===== src/rtl/wb_write_arbiter.sv =====
// Writeback arbiter: three per-pipe result FIFOs feeding the single PRF write port
// through a round-robin grant, with the issued write mirrored onto the RS wakeup bus.
module wb_write_arbiter #(
  parameter int DEPTH  = 4,
  parameter int PREG_W = 7,
  parameter int DATA_W = 32
) (
  input  logic              clk,
  input  logic              reset,
  input  logic              alu_valid,
  input  logic [PREG_W-1:0] alu_pd,
  input  logic [DATA_W-1:0] alu_data,
  output logic              alu_ready,
  input  logic              b_valid,
  input  logic [PREG_W-1:0] b_pd,
  input  logic [DATA_W-1:0] b_data,
  output logic              b_ready,
  input  logic              mem_valid,
  input  logic [PREG_W-1:0] mem_pd,
  input  logic [DATA_W-1:0] mem_data,
  output logic              mem_ready,
  output logic              prf_write_en,
  output logic [PREG_W-1:0] prf_pd,
  output logic [DATA_W-1:0] prf_data,
  output logic              wakeup_valid,
  output logic [PREG_W-1:0] wakeup_pd,
  output logic              busy
);

  localparam int PTR_W = $clog2(DEPTH);

  typedef enum logic [1:0] {
    SRC_ALU = 2'd0,
    SRC_B   = 2'd1,
    SRC_MEM = 2'd2
  } src_e;

  logic [PREG_W-1:0] in_pd   [3];
  logic [DATA_W-1:0] in_data [3];
  logic [2:0]        in_valid;

  logic [PREG_W-1:0] fifo_pd   [3][DEPTH];
  logic [DATA_W-1:0] fifo_data [3][DEPTH];
  logic [PTR_W-1:0]  rd_ptr [3];
  logic [PTR_W-1:0]  wr_ptr [3];
  logic [PTR_W:0]    count  [3];

  logic [2:0]        ready;
  logic [2:0]        nonempty;
  logic [2:0]        push;
  logic [2:0]        pop;

  src_e              rr_last;
  src_e              grant_src;
  logic              grant_valid;
  src_e              order [3];
  logic [PREG_W-1:0] head_pd;
  logic [DATA_W-1:0] head_data;

  always_comb begin
    in_valid   = {mem_valid, b_valid, alu_valid};
    in_pd[0]   = alu_pd;
    in_pd[1]   = b_pd;
    in_pd[2]   = mem_pd;
    in_data[0] = alu_data;
    in_data[1] = b_data;
    in_data[2] = mem_data;
  end

  // Ready is a function of registered occupancy only, so a full FIFO never accepts
  // even in a cycle where it is also being popped.
  always_comb begin
    ready    = '0;
    nonempty = '0;
    push     = '0;
    for (int s = 0; s < 3; s++) begin
      ready[s]    = (count[s] != (PTR_W+1)'(DEPTH));
      nonempty[s] = (count[s] != '0);
      push[s]     = in_valid[s] && ready[s];
    end
  end

  assign alu_ready = ready[0];
  assign b_ready   = ready[1];
  assign mem_ready = ready[2];
  assign busy      = |nonempty;

  always_ff @(posedge clk or posedge reset) begin
    if (reset) begin
      for (int s = 0; s < 3; s++) begin
        rd_ptr[s] <= '0;
        wr_ptr[s] <= '0;
        count[s]  <= '0;
      end
    end else begin
      for (int s = 0; s < 3; s++) begin
        if (push[s]) wr_ptr[s] <= wr_ptr[s] + 1'b1;
        if (pop[s])  rd_ptr[s] <= rd_ptr[s] + 1'b1;
        case ({push[s], pop[s]})
          2'b10:   count[s] <= count[s] + 1'b1;
          2'b01:   count[s] <= count[s] - 1'b1;
          default: count[s] <= count[s];
        endcase
      end
    end
  end

  // Payload storage needs no reset: occupancy alone decides what is valid.
  always_ff @(posedge clk) begin
    for (int s = 0; s < 3; s++) begin
      if (push[s]) begin
        fifo_pd[s][wr_ptr[s]]   <= in_pd[s];
        fifo_data[s][wr_ptr[s]] <= in_data[s];
      end
    end
  end

  // Search starts at the source after the last one granted.
  always_comb begin
    case (rr_last)
      SRC_ALU: begin order[0] = SRC_B;   order[1] = SRC_MEM; order[2] = SRC_ALU; end
      SRC_B:   begin order[0] = SRC_MEM; order[1] = SRC_ALU; order[2] = SRC_B;   end
      default: begin order[0] = SRC_ALU; order[1] = SRC_B;   order[2] = SRC_MEM; end
    endcase
  end

  always_comb begin
    grant_valid = 1'b0;
    grant_src   = rr_last;
    pop         = '0;
    if (nonempty[order[0]]) begin
      grant_valid = 1'b1;
      grant_src   = order[0];
    end else if (nonempty[order[1]]) begin
      grant_valid = 1'b1;
      grant_src   = order[1];
    end else if (nonempty[order[2]]) begin
      grant_valid = 1'b1;
      grant_src   = order[2];
    end
    if (grant_valid) pop[grant_src] = 1'b1;
    head_pd   = fifo_pd[grant_src][rd_ptr[grant_src]];
    head_data = fifo_data[grant_src][rd_ptr[grant_src]];
  end

  always_ff @(posedge clk or posedge reset) begin
    if (reset) rr_last <= SRC_MEM;
    else if (grant_valid) rr_last <= grant_src;
  end

  // A grant for p0 still pops and uses its turn, but p0 is hardwired zero so no write issues.
  always_ff @(posedge clk or posedge reset) begin
    if (reset) begin
      prf_write_en <= 1'b0;
      prf_pd       <= '0;
      prf_data     <= '0;
    end else begin
      prf_write_en <= grant_valid && (head_pd != '0);
      if (grant_valid && (head_pd != '0)) begin
        prf_pd   <= head_pd;
        prf_data <= head_data;
      end
    end
  end

  assign wakeup_valid = prf_write_en;
  assign wakeup_pd    = prf_pd;

endmodule

===== config.mk =====
export PLATFORM = asap7
export DESIGN_NAME = wb_write_arbiter
export DESIGN_NICKNAME = d
export VERILOG_FILES = /design/src/rtl/wb_write_arbiter.sv
export SDC_FILE = /design/constraint.sdc
export NUM_CORES = 1
export LEC_CHECK = 0
export ABC_AREA = 1
export BUFFER_PORTS_ARGS = -buffer_cell BUFx2_ASAP7_75t_R
export CAP_MARGIN = 20
export CORE_MARGIN = 1.5
export CORE_UTILIZATION = 55
export CORNER = BC
export CTS_CLUSTER_SIZE = 20
export DETAILED_ROUTE_END_ITERATION = 8
export GPL_TIMING_DRIVEN = 0
export PLACE_DENSITY = 0.75
export SYNTH_ARGS = -nofsm -noshare
export SYNTH_HDL_FRONTEND = slang
export SYNTH_SLANG_ARGS = --single-unit

===== constraint.sdc =====
# times in ps, capacitances in fF
create_clock -name clk -period 401 [get_ports clk]
set_clock_uncertainty 20 [all_clocks]
set_input_delay 40.1 -clock clk [delete_from_list [all_inputs] [get_ports clk]]
set_output_delay 40.1 -clock clk [all_outputs]
set_load 3 [all_outputs]

== Word-level counts from Yosys, hierarchy flattened ==
Memory sizes are Yosys's and may differ from the RTL's.
Index checks and enable logic that the tools add are counted.

* Equal/unequal tests: 10
* Bitwise logic cells: 5
* Multiplexer cells: 49
* Reduce and logical (&&, ||, !) cells: 17
* Order comparisons: 13
* Add/sub/neg operators: 12

{| class="wikitable"
|+ Operators with widths
! operator !! number
|-
| two-way mux 128 bit || 3
|-
| demux 32 bit (select 2 bit) || 3
|-
| two-way mux 32 bit || 5
|-
| two-way mux 28 bit || 3
|-
| binary-select mux 32 bit (select 2 bit) || 1
|-
| demux 7 bit (select 2 bit) || 3
|-
| two-way mux 7 bit || 5
|-
| case mux 3 bit (2 select lines) || 3
|-
| >= comparator 3 bit, second input constant || 5
|-
| NOT 2 -> 3 bit || 5
|-
| binary-select mux 7 bit (select 2 bit) || 1
|-
| adder 2 x 1 -> 2 bit, second input constant || 6
|-
| < comparator 2 x 3 -> 1 bit, second input constant || 4
|-
| case mux 6 bit (2 select lines) || 1
|-
| two-way mux 1 bit || 10
|-
| two-way mux 2 bit || 5
|-
| adder 3 x 1 -> 3 bit, second input constant || 3
|-
| < comparator 3 x 1 -> 1 bit, second input constant || 3
|-
| != test 3 bit, second input constant || 3
|-
| nonzero test 3 bit || 3
|-
| subtractor 3 x 1 -> 3 bit, second input constant || 3
|-
| == test 2 x 1 -> 1 bit, second input constant || 4
|-
| logical AND 1 bit || 8
|-
| nonzero test 7 bit || 1
|-
| other kinds (9) || 15
|}

* Bits in registers: 63
* Memories kept: 2
* Memory bits (writable): 468
* Output and inout bits: 52
* Input bits: 122

{| class="wikitable"
|+ Memories
! name !! words !! bits a word !! read ports !! clocked after memory_dff !! wr ports !! RTL line !! text
|-
| fifo_data || 3 || 128 || 1 || 0 || 3 || 43 || <nowiki>logic [DATA_W-1:0] fifo_data [3][DEPTH];</nowiki>
|-
| fifo_pd || 3 || 28 || 1 || 0 || 3 || 42 || <nowiki>logic [PREG_W-1:0] fifo_pd [3][DEPTH];</nowiki>
|}

== Depth between registers and ports, before layout ==
Gate-level depths: netlist (run 1).

* Depth after elaboration: 17
* Gate-level depth with buffers: 23
* Depth with buffers taken out: 19

== Worst setup path before layout (run 1) ==
OpenSTA, ideal clock, no wires.

* Path kind: reg-to-reg
* Start: register count[4] (netlist bit)
* End: register prf_pd[5]
* Data arrival time: 344.4 ps
* Cell stages (with the launch flop): 19
* Slack: 21.7 ps
* Data required time: 366.1 ps
* Cell sequence: DFFASRHQNx1 -> NAND3x1 -> NOR2x1 -> NOR2x1 -> NAND2x2 -> AOI21x1 -> BUFx6f -> BUFx6f -> BUFx6f -> NOR3x1 -> AOI21x1 -> AND2x2 -> NOR2x1 -> NOR2x1 -> NAND3x1 -> OAI21x1 -> BUFx12f -> NAND2x2 -> NAND2x2

* Word-level cells in the longest chain between the ends: 16
* Elaborated cells between the ends (all ways): 24
* Those cells by class: 18 x mux; 2 x bitwise; 3 x reduce/logical; 1 x memory

{| class="wikitable"
|+ RTL lines
! item !! RTL line !! text
|-
| start, declared || 46 || <nowiki>logic [PTR_W:0] count [3];</nowiki>
|-
| start signal, assigned by index || 100 || <nowiki>2'b10: count[s] <= count[s] + 1'b1;</nowiki>
|-
| start signal, assigned by index || 101 || <nowiki>2'b01: count[s] <= count[s] - 1'b1;</nowiki>
|-
| start signal, assigned by index || 102 || <nowiki>default: count[s] <= count[s];</nowiki>
|-
| nonzero test 3 bit (*) || 78 || <nowiki>nonempty[s] = (count[s] != '0);</nowiki>
|-
| binary-select mux 1 bit (select 2 bit) || 137 || <nowiki>end else if (nonempty[order[2]]) begin</nowiki>
|-
| two-way mux 1 bit (not written as such) || 137 ||
|-
| two-way mux 2 bit || 137 ||
|-
| two-way mux 2 bit || 134 || <nowiki>end else if (nonempty[order[1]]) begin</nowiki>
|-
| two-way mux 2 bit || 131 || <nowiki>if (nonempty[order[0]]) begin</nowiki>
|-
| NOT 2 -> 3 bit (not written as such) || 142 || <nowiki>head_pd = fifo_pd[grant_src][rd_ptr[grant_src]];</nowiki>
|-
| binary-select mux 2 bit (select 2 bit) || 142 ||
|-
| two-way mux 2 bit (not written as such) (2 in a row) || 142 ||
|-
| NOT 2 -> 3 bit (not written as such) || 142 ||
|-
| binary-select mux 7 bit (select 2 bit) || 142 ||
|-
| two-way mux 7 bit (not written as such) (2 in a row) || 142 ||
|-
| nonzero test 7 bit || 159 || <nowiki>if (grant_valid && (head_pd != '0)) begin</nowiki>
|-
| logical AND 1 bit || 159 ||
|-
| end signal, assigned || 160 || <nowiki>prf_pd <= head_pd;</nowiki>
|-
| end, declared || 23 || <nowiki>output logic [PREG_W-1:0] prf_pd,</nowiki>
|}

Mark *: on every way between the ends. The rest lies on a longest branch, timed or not. The select of a mux whose other input is x is not followed.
A chain may end at the register's enable or synchronous reset.

== Final worst setup path (run 1) ==
* Start: register rr_last[1]
* End: register prf_data[1]

* Word-level cells in the longest chain between the ends: 17
* Elaborated cells between the ends (all ways): 30
* Those cells by class: 1 x eq/ne; 22 x mux; 2 x bitwise; 3 x reduce/logical; 2 x memory

{| class="wikitable"
|+ RTL lines
! item !! RTL line !! text
|-
| start, declared || 53 || <nowiki>src_e rr_last;</nowiki>
|-
| start signal, assigned || 148 || <nowiki>else if (grant_valid) rr_last <= grant_src;</nowiki>
|-
| == test 2 x 1 -> 1 bit / zero test 2 bit (equally long branches) || 120 || <nowiki>case (rr_last)</nowiki>
|-
| case mux 6 bit (2 select lines) || 120 ||
|-
| binary-select mux 1 bit (select 2 bit) || 137 ||
|-
| two-way mux 1 bit (not written as such) || 137 ||
|-
| two-way mux 2 bit || 137 ||
|-
| two-way mux 2 bit || 134 ||
|-
| two-way mux 2 bit || 131 ||
|-
| NOT 2 -> 3 bit (not written as such) || 142, 143 ||
|-
| binary-select mux 2 bit (select 2 bit) || 142, 143 ||
|-
| two-way mux 2 bit (not written as such) (2 in a row) || 142, 143 ||
|-
| NOT 2 -> 3 bit (not written as such) || 142, 143 ||
|-
| binary-select mux 7 bit (select 2 bit) || 142 ||
|-
| two-way mux 7 bit (not written as such) (2 in a row) || 142 ||
|-
| nonzero test 7 bit || 159 ||
|-
| logical AND 1 bit || 159 ||
|-
| end signal, assigned || 161 || <nowiki>prf_data <= head_data;</nowiki>
|-
| end, declared || 24 || <nowiki>output logic [DATA_W-1:0] prf_data,</nowiki>
|}

Several ways; a longest one is shown, not always the timed one. The select of a mux whose other input is x is not followed.

==> results of run 1 <==
## cell type report
class                           instances  area (sq um)
Buffer                                211          19.4
Clock buffer                           38          9.93
Clock inverter                          3         0.525
Fill cell                            3386           224
Inverter                              486          21.4
Multi-Input combinational cell       1834           183
Sequential cell                       531           160
Tap cell                              243          7.09
Tie cell                               63          2.76
Timing Repair Buffer                  796          60.0
## metrics by stage
stage | util [%] | hold slack, ps | cells | setup slack (ps) | setup TNS (ps)
final | 67.5 | 1.87 | 4205 | -1.08 | -2.04
after global routing | 67.5 | 0.224 | 4205 | -11.6 | -286
after CTS | 66.7 | 0.183 | 4173 | 0.0376 | 0
after detailed placement | 58.8 | 18.5 | 3542 | -36.4 | -956
after global placement | 58.7 | 17.9 | 3541 | -33.5 | -795
after floorplan | - | 16.9 | 3125 | 21.7 | 0
## cells by family after synthesis
| logic type | synth area share (%) |
|---|---|
| simple gates | 23.1 |
| compound gates | 24.1 |
| buf+inv | 10.2 |
| flops | 42.0 |
| xor+xnor | 0.630 |
| other cells | 0.0115 |
## flip-flops by register name (all words and copies together), names as in the netlist
name	count
fifo_data	384
count	9
prf_write_en	1
fifo_pd	84
prf_pd	7
wr_ptr	6
rr_last	2
rd_ptr	6
prf_data	32
## metal layers
layer	part of all wire, %	routed length [um]	GRT usage (%)
M5	3.4	424	3.34
M2	32	3890	36.6
M6	0.11	13	0
M3	47	5830	33.8
M4	18	2170	7.02
M7	0.016	2	0
## cell usage in the layout (no fill, tap or decap), types with 18 or more instances in the layout
master,Yosys,routed
INVx1,481,479
OA21x2,176,176
NOR2x1,487,483
DFFHQNx1,468,468
TIEHIx1,1,63
NAND2x2,66,72
AO22x1,35,35
BUFx16f,0,28
AOI21x1,48,48
BUFx2,179,909
OA211x2,21,21
DFFASRHQNx1,63,63
OAI22x1,24,24
BUFx6f,10,28
BUFx3,9,50
AND2x2,19,18
NAND2x1,308,302
AO221x1,33,33
AND3x1,18,18
AOI22x1,43,43
AO21x1,413,413
OAI21x1,74,74
## path summary, 6_finish.rpt
check                              from          endpoint  cells after the start
max                          rr_last[1]       prf_data[1]                     19
min                        alu_data[24]  fifo_data[0][88]                      6
max reg2reg                  rr_last[1]       prf_data[1]                     19
min reg2reg                   prf_pd[6]         prf_pd[6]                      1
max in group asynchronous         reset        rr_last[1]                      7
min in group asynchronous         reset       prf_data[2]                      7
## repair_timing
| item | 4_1_cts | 5_1_grt |
|---|---|---|
| pin swaps | 4 | 9 |
| hold buffers | 574 | 1 |
| cloned | 1 | 8 |
| setup buffers | 15 | 23 |
| resized for setup | 39 | 64 |
| hold endpoints to repair | 535 | 1 |
| endpoints found under the setup margin | 41 | 35 |
## worst reg2reg max path: cells and delay by family (launching register included)
family,cells,stage delay [ps]
simple gates,7,75
compound gates,4,94
buf+inv,8,156
flops,1,43
## Yosys cell counts (8+ instances only)
cell / instances / area share [%]
DFFASRHQNx1: 63 / 6.3
DFFHQNx1: 468 / 36
OAI21x1: 74 / 2.3
AND2x2: 19 / 0.44
NAND2x1: 308 / 7.1
AO22x1: 35 / 1.2
OR2x2: 11 / 0.25
OAI22x1: 24 / 0.92
NOR2x1: 487 / 11
AO21x1: 413 / 9.5
XOR2x2: 15 / 0.63
AOI21x1: 48 / 1.5
BUFx6f: 10 / 0.38
INVx1: 481 / 5.5
OA211x2: 21 / 0.64
NAND2x2: 66 / 2.5
BUFx3: 9 / 0.21
AOI221x1: 8 / 0.43
NOR3x1: 17 / 0.71
AO221x1: 33 / 1.3
AND3x1: 18 / 0.41
BUFx2: 179 / 3.4
AOI22x1: 43 / 1.6
OA21x2: 176 / 4.7
==> impl_results.md, run 1 <==
- Die H: 29.4 um
- Worst-Margin Slew: around 84 ps
- CTS H-tree depth: 1
- Top_reg_cell synth: DFFHQNx1
- Max-slew headroom: 73.8%
- 1st-iter DRT viols: 640
- Syn Area/Cell: 0.125 sq um
- Largest net degree at the start of global routing: 40
- Slew Viols, Final: 0
- Via count: 31800
- Post-Route WL: 12300 um
- Antenna Nets Post-Route: 0
- Min cycle time layout: 402 ps
- Die width: around 29 um
- TritonCTS clock tree: done
- CP max FO: 10
- Worst path required time: 445 ps
- Buf+Inv Stages, Crit Path: 8
- Row cnt: 97
- Post-DP HPWL: 8160 um
- ANT cells: 0
- Worst Setup End Kind: register
- Die Area: roughly 860 sq um
- Vias per std cell: 7.56
- Placed Area: 405 sq um
- Post-synthesis cell type count: 34
- Async S/R FF share, synth: 11.9%
- Setup ws final: -1.08 ps
- Placer Congestion: between 0.6 and 0.7
- Mapped cell area: 382 sq um
- Failing checks: setup timing
- # IOs: around 170
- CP max stage cell: DFFASRHQNx1
- RSZ-0062 raised after global routing: yes
- Starting density of the core: 55.4%
- Worst skew pair latency: 83 ps
- # DRC: 0
- Routed length per instance: 2.93 um
- CP startpoint kind: register
- Vias in the first global route: 28200
- Fmax: 2490 MHz
- Post-synthesis register bit count: 531
- Final setup viols: 2
- Deepest clock path buffer count: 3
- Delay-heaviest family, CP: buffers and inverters
- Initial DRT Pass Iterations: 5
- Max cap viols: 0
- Arrival @ worst endpoint: 446 ps
- Gr usage total: 16.6%
- Crit path top cell by count: NAND2x2
- Share of layout cells above drive strength 1: 34.8%
- Nets: 4075
- Fin crit share: 100%
- GRT overflow: 0
- Port bufs: 173
- FF-to-FF setup slack: -1 ps
- Hold Crit Class: input pin to register
- Finished layout cell area: 465 sq um
- Area grow syn2layout: 21.7%
- Worst path max stage delay: 43 ps
- Warnings, synthesis: 3
- Status: finished, violations left
- Core Area: 689 sq um
- Sequential share of the synthesized area: between 40% and 50%
- Clock root cell: BUFx8
- CTS sink cnt: 531
- CTS buffer count: 30
- Cells after synthesis: around 3100
- CTS clk-pin slew, worst paths: 14 ps
- Critical path type: register to register
- Final Hold Fails: 0
- First-pass GRT wire length: around 17000 um
- Critical-path cell list: BUFx12 > INVx6 > NOR2x2 > INVx2 > NOR2x2 > INVx2 > NAND2x2 > AOI21x1 > BUFx6f > NAND2x2 > NAND2x1 > AOI21x1 > BUFx4f > BUFx4f > BUFx2 > OA211x2 > OAI22x1 > NAND2x1 > NAND2x2
Power of run 1 is not shown: default switching activity piles up to over one toggle a cycle in this logic, so the estimate is an artifact.
==> run 2, diff against run 1 <==
==> constraint.sdc (replaced) <==
# times in ps, capacitances in fF
create_clock -name clk -period 401 [get_ports clk]
set_clock_uncertainty 20 [all_clocks]
set_input_delay 60.15 -clock clk [delete_from_list [all_inputs] [get_ports clk]]
set_output_delay 60.15 -clock clk [all_outputs]
set_load 3 [all_outputs]
==> impl_results.md, run 2 (synthesis results as in run 1) <==
- Commonest non-fill, non-tap cell in the layout: BUFx2
- Deepest clock path buffer count: 3 (unchanged)
- Critical path type: register to register
- Failing checks: setup timing
- Slew Viols, Final: 0 (unchanged)
- FF-to-FF setup slack: -3 ps (-2 ps)
- Final Hold Fails: 0 (unchanged)
- Nets: 3844 (-5.7%)
- 1st-iter DRT viols: 523 (-18%)
- Fmax: 2470 MHz (-0.51%)
- Worst-case hold slack: 2.07 ps (+0.196 ps)
- Initial DRT Pass Iterations: 4 (-1)
- Min cycle time layout: 404 ps (+2.06 ps)
- Worst path required time: 443 ps (about the same)
- Max reg flops: 384 (unchanged)
- Core Area: 689 sq um (unchanged)
- Hold_sp: b_data[12]
- CP startpoint kind: register
- Worst Setup End Kind: register
- Reg-to-reg endpoint: prf_data[12]
- Hold worst-path end: fifo_data[1][76]
- DR WL M4: 2190 um (+0.97%)
- # DRC: 0 (unchanged)
- Area grow syn2layout: 17.3%
- Max layer used: M7
- Post-DP HPWL: 8160 um (unchanged)
- CTS H-tree depth: 1 (unchanged)
- R2R cell count: 20 (+1)
- Largest net degree at the start of global routing: 40 (unchanged)
- Die H: 29.4 um (unchanged)
- Status: finished, violations left
- Wire length on M2: 3850 um (-1.1%)
- Setup ws final: -3.14 ps (-2.06 ps)
- Arrival @ worst endpoint: 446 ps (about the same)
- Worst skew pair latency: 84 ps (about the same)
- Via count: 30700 (-3.6%)
- GRT overflow: 0 (unchanged)
- FILL cells: 3560 (+5.1%)
- TritonCTS clock tree: done
- Routed length per instance: 3.04 um (+3.7%)
- Die Area: 861 sq um (unchanged)
- Antenna Nets Post-Route: 0 (unchanged)
- Post-Route WL: 12100 um (-2.0%)
- Fin crit share: 101% (+0.51 points)
- Gr usage total: 16.2% (-0.37 points)
- Vias in the first global route: 26900 (-4.7%)
- DR WL M3: 5640 um (-3.2%)
- Hold path depth: 4 (-2)
- Most frequent cells in the layout: 683 x BUFx2, 484 x NOR2x1, 479 x INVx1
- Share of layout cells above drive strength 1: 30.8% (-4.0 points)
- # IOs: 174 (unchanged)
- Max cap viols: 0 (unchanged)
- Dpl cells: 3542 (unchanged)
- Hold Crit Class: input pin to register
- CTS buffer count: 30 (unchanged)
- RSZ-0062 raised after global routing: yes
- Final setup viols: 5 (+3)
- CTS clk-pin slew, worst paths: 15 ps (about the same)
- Worst-Margin Slew: 75.8 ps (-8.10 ps)
- Fin util: 65.1% (-2.4 points)
- CTS sink cnt: 531 (unchanged)
- ANT cells: 0 (unchanged)
- Clock root cell: BUFx8
- Critical R2R Launch: rr_last[1]
- Post-Layout Cell Count: 3974 (-5.5%)
- First-pass GRT wire length: 16800 um (-3.1%)
- Port bufs: 173 (unchanged)
- CP max FO: 10 (unchanged)
- Die width: 29.4 um (unchanged)
- Row cnt: 97 (unchanged)
- Placer Congestion: 0.637 (unchanged)
- Starting density of the core: 55.4% (unchanged)
- Max-slew headroom: 76.3% (+2.5 points)
- Vias per std cell: 7.72 (+2.0%)
==> run 2: cell types whose count changed in the layout (fill, tap and decap cells not counted), sizes merged <==
| cell | delta |
|---|---|
| BUF | -231 |
==> run 2: metrics by stage <==
step	cell area (sq um)	setup WS (ps)	setup TNS, ps
finish	448	-3.14	-8.29
global route	448	-12.2	-329
CTS	442	0.0376	0
detailed placement	405	-36.4	-956
global placement	404	-33.5	-795
floorplan	385	21.7	0
==> run 2: final cells by class <==
type,instances,area (sq um),share of cell area (%)
buffer,211,19.6,4.36
timing repair buffer,565,42.9,9.57
clock inverter,3,0.525,0.117
sequential,531,160,35.8
inverter,486,21.4,4.78
multi-input combinational,1834,184,41.0
tie,63,2.76,0.615
tap,243,7.09,1.58
clock buffer,38,9.93,2.22
==> run 2: worst max-delay path by stage <==
stage	start	end	slack, ps
2_1_floorplan	count[4]	prf_pd[5]	22
3_3_place_gp	rr_last[1]	prf_data[10]	-33
3_5_place_dp	rr_last[1]	prf_data[10]	-36
4_1_cts	rr_last[1]	prf_data[9]	0.04
5_1_grt	rr_last[1]	prf_data[13]	-12
6_report	rr_last[1]	prf_data[12]	-3
==> run 2: what timing repair did <==
item	4_1_cts	5_1_grt
cloned	1	8
gates resized for setup	39	59
hold endpoints to repair	491	16
setup buffers	15	21
setup endpoints to repair	41	37
hold buffers	335	11
pin swaps	4	17
==> run 2: routing by layer <==
metal / vias to the layer above / track usage (%)
M1: 10900 / -
M2: 16500 / 36.7
M3: 2901 / 32.4
M4: 356 / 6.54
M5: 16 / 3.43
M6: 2 / 0
M7: - / 0
==> run 2: worst max-delay path, cell delays in order (launching register included) <==
cell         delay, ps
DFFASRHQNx1         43
BUFx12              22
INVx6                6
NOR2x2              10
INVx2                7
NOR2x2              10
INVx2                8
NAND2x2             11
AOI21x1             16
BUFx6f              21
NAND2x2              9
NAND2x1              9
AOI21x1             16
BUFx4f              25
BUFx3               26
BUFx6f              25
BUFx4f              26
OAI21x1             14
OAI22x1             21
NAND2x2             12
NAND2x2              8
Power of run 2 is left out for the same reason.
==> run 3, diff against run 2 <==
- ABC_AREA: 1 -> default
==> impl_results.md, run 3 <==
- Deepest clock path buffer count: 3 (unchanged)
- Starting density of the core: 55.8% (+0.35 points)
- First-pass GRT wire length: 15500 um (-7.6%)
- ANT cells: 0 (unchanged)
- Warnings, synthesis: 3 (unchanged)
- Routed length per instance: 3.09 um (+1.5%)
- Mapped cell area: 356 sq um (-6.9%)
- Area grow syn2layout: 16.7%
- Status: finished clean
- Adder-cell share of the synthesized area: 0% (unchanged)
- Critical path origin: count[7]
- R2R cell count: 14 (-30%)
- # IOs: 174 (unchanged)
- Hold path depth: 4 (unchanged)
- Hold_sp: mem_pd[5]
- Compound-cell area share of the yosys netlist: 24.9% (+0.81 points)
- Vias per std cell: 8.32 (+7.8%)
- Commonest non-fill, non-tap cell in the layout: BUFx2
- Post-synthesis register bit count: 531 (unchanged)
- DR WL M4: 1830 um (-17%)
- CP max FO: 10 (unchanged)
- Setup ws final: 2.51 ps (+5.65 ps)
- Post-synthesis cell type count: 35 (+2.9%)
- CTS sink cnt: 531 (unchanged)
- CTS buffer count: 30 (unchanged)
- Sequential share of the synthesized area: 45.1% (+3.1 points)
- Core Area: 637 sq um (-7.5%)
- Top cell type's share of synthesized area: 38.4% (+2.6 points)
- CTS H-tree depth: 1 (unchanged)
- 1st-iter DRT viols: 674 (+29%)
- Most common library cells after synthesis: 561 x AO21x1, 475 x NOR2x1, 468 x DFFHQNx1
- Critical-path cell list: BUFx3 > NAND2x1 > OR4x2 > AND2x4 > BUFx3 > AO21x1 > OA22x2 > BUFx2 > BUFx2 > BUFx2 > AO221x1 > OA21x2 > OA211x2 > AOI21x1
- Setup TNS: 0 ps (+8.29 ps)
- Post-Route WL: 10800 um (-10%)
- Largest family of logic cells by synthesized area: compound AO/OA/AOI/OAI gates
- Gr usage total: 15.6% (-0.61 points)
- Critical path type: register to register
- Row cnt: 93 (-4.1%)
- Nets: 3386 (-12%)
- Arrival @ worst endpoint: 442 ps (-5 ps)
- Via count: 29200 (-4.8%)
- Max cap viols: 0 (unchanged)
- GRT overflow: 0 (unchanged)
- Wire length on M2: 3410 um (-11%)
- Die Area: 808 sq um (-6.2%)
- Cell accounting for the most synthesized area: DFFHQNx1
- Worst path required time: 444 ps (about the same)
- DR WL M3: 5110 um (-9.5%)
- Die width: 28.4 um (-3.1%)
- Placer Congestion: 0.638 (+0.25%)
- TritonCTS clock tree: done
- Worst Setup End Kind: register
- Max layer used: M7
- Finished layout cell area: 415 sq um (-7.4%)
- Worst path max stage delay: 44 ps (about the same)
- CP startpoint kind: register
- Min cycle time layout: 398 ps (-5.65 ps)
- Top cells by area, synth: DFFHQNx1 38%, AO21x1 14%, NOR2x1 12%
- Hold Crit Class: input pin to register
- Syn Area/Cell: 0.134 sq um (+7.1%)
- Fin crit share: 99.4% (-1.4 points)
- Vias in the first global route: 26500 (-1.6%)
- Max-slew headroom: 59.0% (-17 points)
- Port bufs: 173 (unchanged)
- Crit path top cell by count: BUFx2
- # DRC: 0 (unchanged)
- Most common cell in the netlist: AO21x1
- CP max stage cell: DFFASRHQNx1
- Slew Viols, Final: 0 (unchanged)
- Post-DP HPWL: 7790 um (-4.6%)
- Fmax: 2510 MHz (+1.4%)
- Initial DRT Pass Iterations: 4 (unchanged)
- Cells after synthesis: 2663 (-13%)
- Post-synthesis xor/xnor area fraction: 1.08% (+0.45 points)
- Top_reg_cell synth: DFFHQNx1
- CTS clk-pin slew, worst paths: 18 ps (+4 ps)
- Critical R2R Launch: count[7]
- Final Hold Fails: 0 (unchanged)
- Final setup viols: 0 (-5)
- Largest net degree at the start of global routing: 37 (-7.5%)
- Clock root cell: BUFx8
- Antenna Nets Post-Route: 0 (unchanged)
- Max reg flops: 384 (unchanged)
- Most frequent cells in the layout: 716 x BUFx2, 561 x AO21x1, 475 x NOR2x1
- Async S/R FF share, synth: 11.9% (unchanged)
- Worst-case hold slack: 0.0728 ps (-2.00 ps)
- Placed Area: 378 sq um (-6.6%)
- Die H: 28.4 um (-3.1%)
- Worst-Margin Slew: 131 ps (+55.5 ps)
- Worst skew pair latency: 81 ps (-3 ps)
- Simple-Gate Fraction of Synth Area: 22.3% (-0.79 points)
- Pre-CTS setup slack: -31.5 ps (+4.85 ps)
- Share of layout cells above drive strength 1: 35.6% (+4.8 points)
==> run 3: cell types whose count changed after synthesis, sizes merged, moves of 141 or more <==
cell,delta
OA211,+158
OR4,+141
INV,-397
NAND2,-363
AO21,+149
OA21,-141
==> run 3: worst paths after layout <==
check                                  to  slack (ps)
max                           prf_data[2]           3
min                        fifo_pd[2][26]        0.07
max reg2reg                   prf_data[2]           3
min reg2reg                   prf_data[6]          19
max in group asynchronous      rr_last[1]         271
min in group asynchronous     prf_data[4]           2
==> run 3: metal layers <==
metal | GRT usage, % | up-vias
M7 | 0.125 | -
M6 | 0.153 | 2
M5 | 4.03 | 10
M4 | 5.48 | 384
M3 | 31.9 | 2782
M2 | 34.4 | 15600
M1 | - | 10400
==> run 3: repair_timing <==
| item | 4_1_cts | 5_1_grt |
|---|---|---|
| endpoints found under the hold margin | 499 | 18 |
| setup endpoints to repair | 41 | 38 |
| gates resized for setup | 17 | 40 |
| pin swaps | 4 | 4 |
| hold buffers | 297 | 12 |
| setup buffers | 17 | 7 |
==> run 3: critical path, delay by kind of cell, from the launching register on <==
family,cells,cell delay [ps]
compound gates,6,118
buf+inv,5,122
flops,1,44
simple gates,3,63
==> run 3: cell families (layout without fill, tap and decap cells) <==
logic type      count (synthesis)  count (layout)
compound gates                879             879
simple gates                  875             875
xor+xnor                       24              24
buf+inv                       353             905
flops                         531             531
other cells                     1              63
==> run 3: area by class of cell <==
type                    instances  area, sq um
fillers                      3378          222
multi-input cells            1778          172
flip-flops and latches        531          160
repair buffers                507         37.7
plain buffers                 264         20.9
clock buffers                  44         10.5
well taps                     233         6.79
inverters                      89         3.94
tie cells                      63         2.76
clock inverters                 1        0.321
==> run 3: metrics by stage <==
step / utilization (%) / std cells
after floorplan: - / 2725
after global placement: 59.3 / 3131
after detailed placement: 59.3 / 3132
after CTS: 64.7 / 3491
after global routing: 65.1 / 3510
final: 65.1 / 3510
Power of run 3 is left out for the same reason.
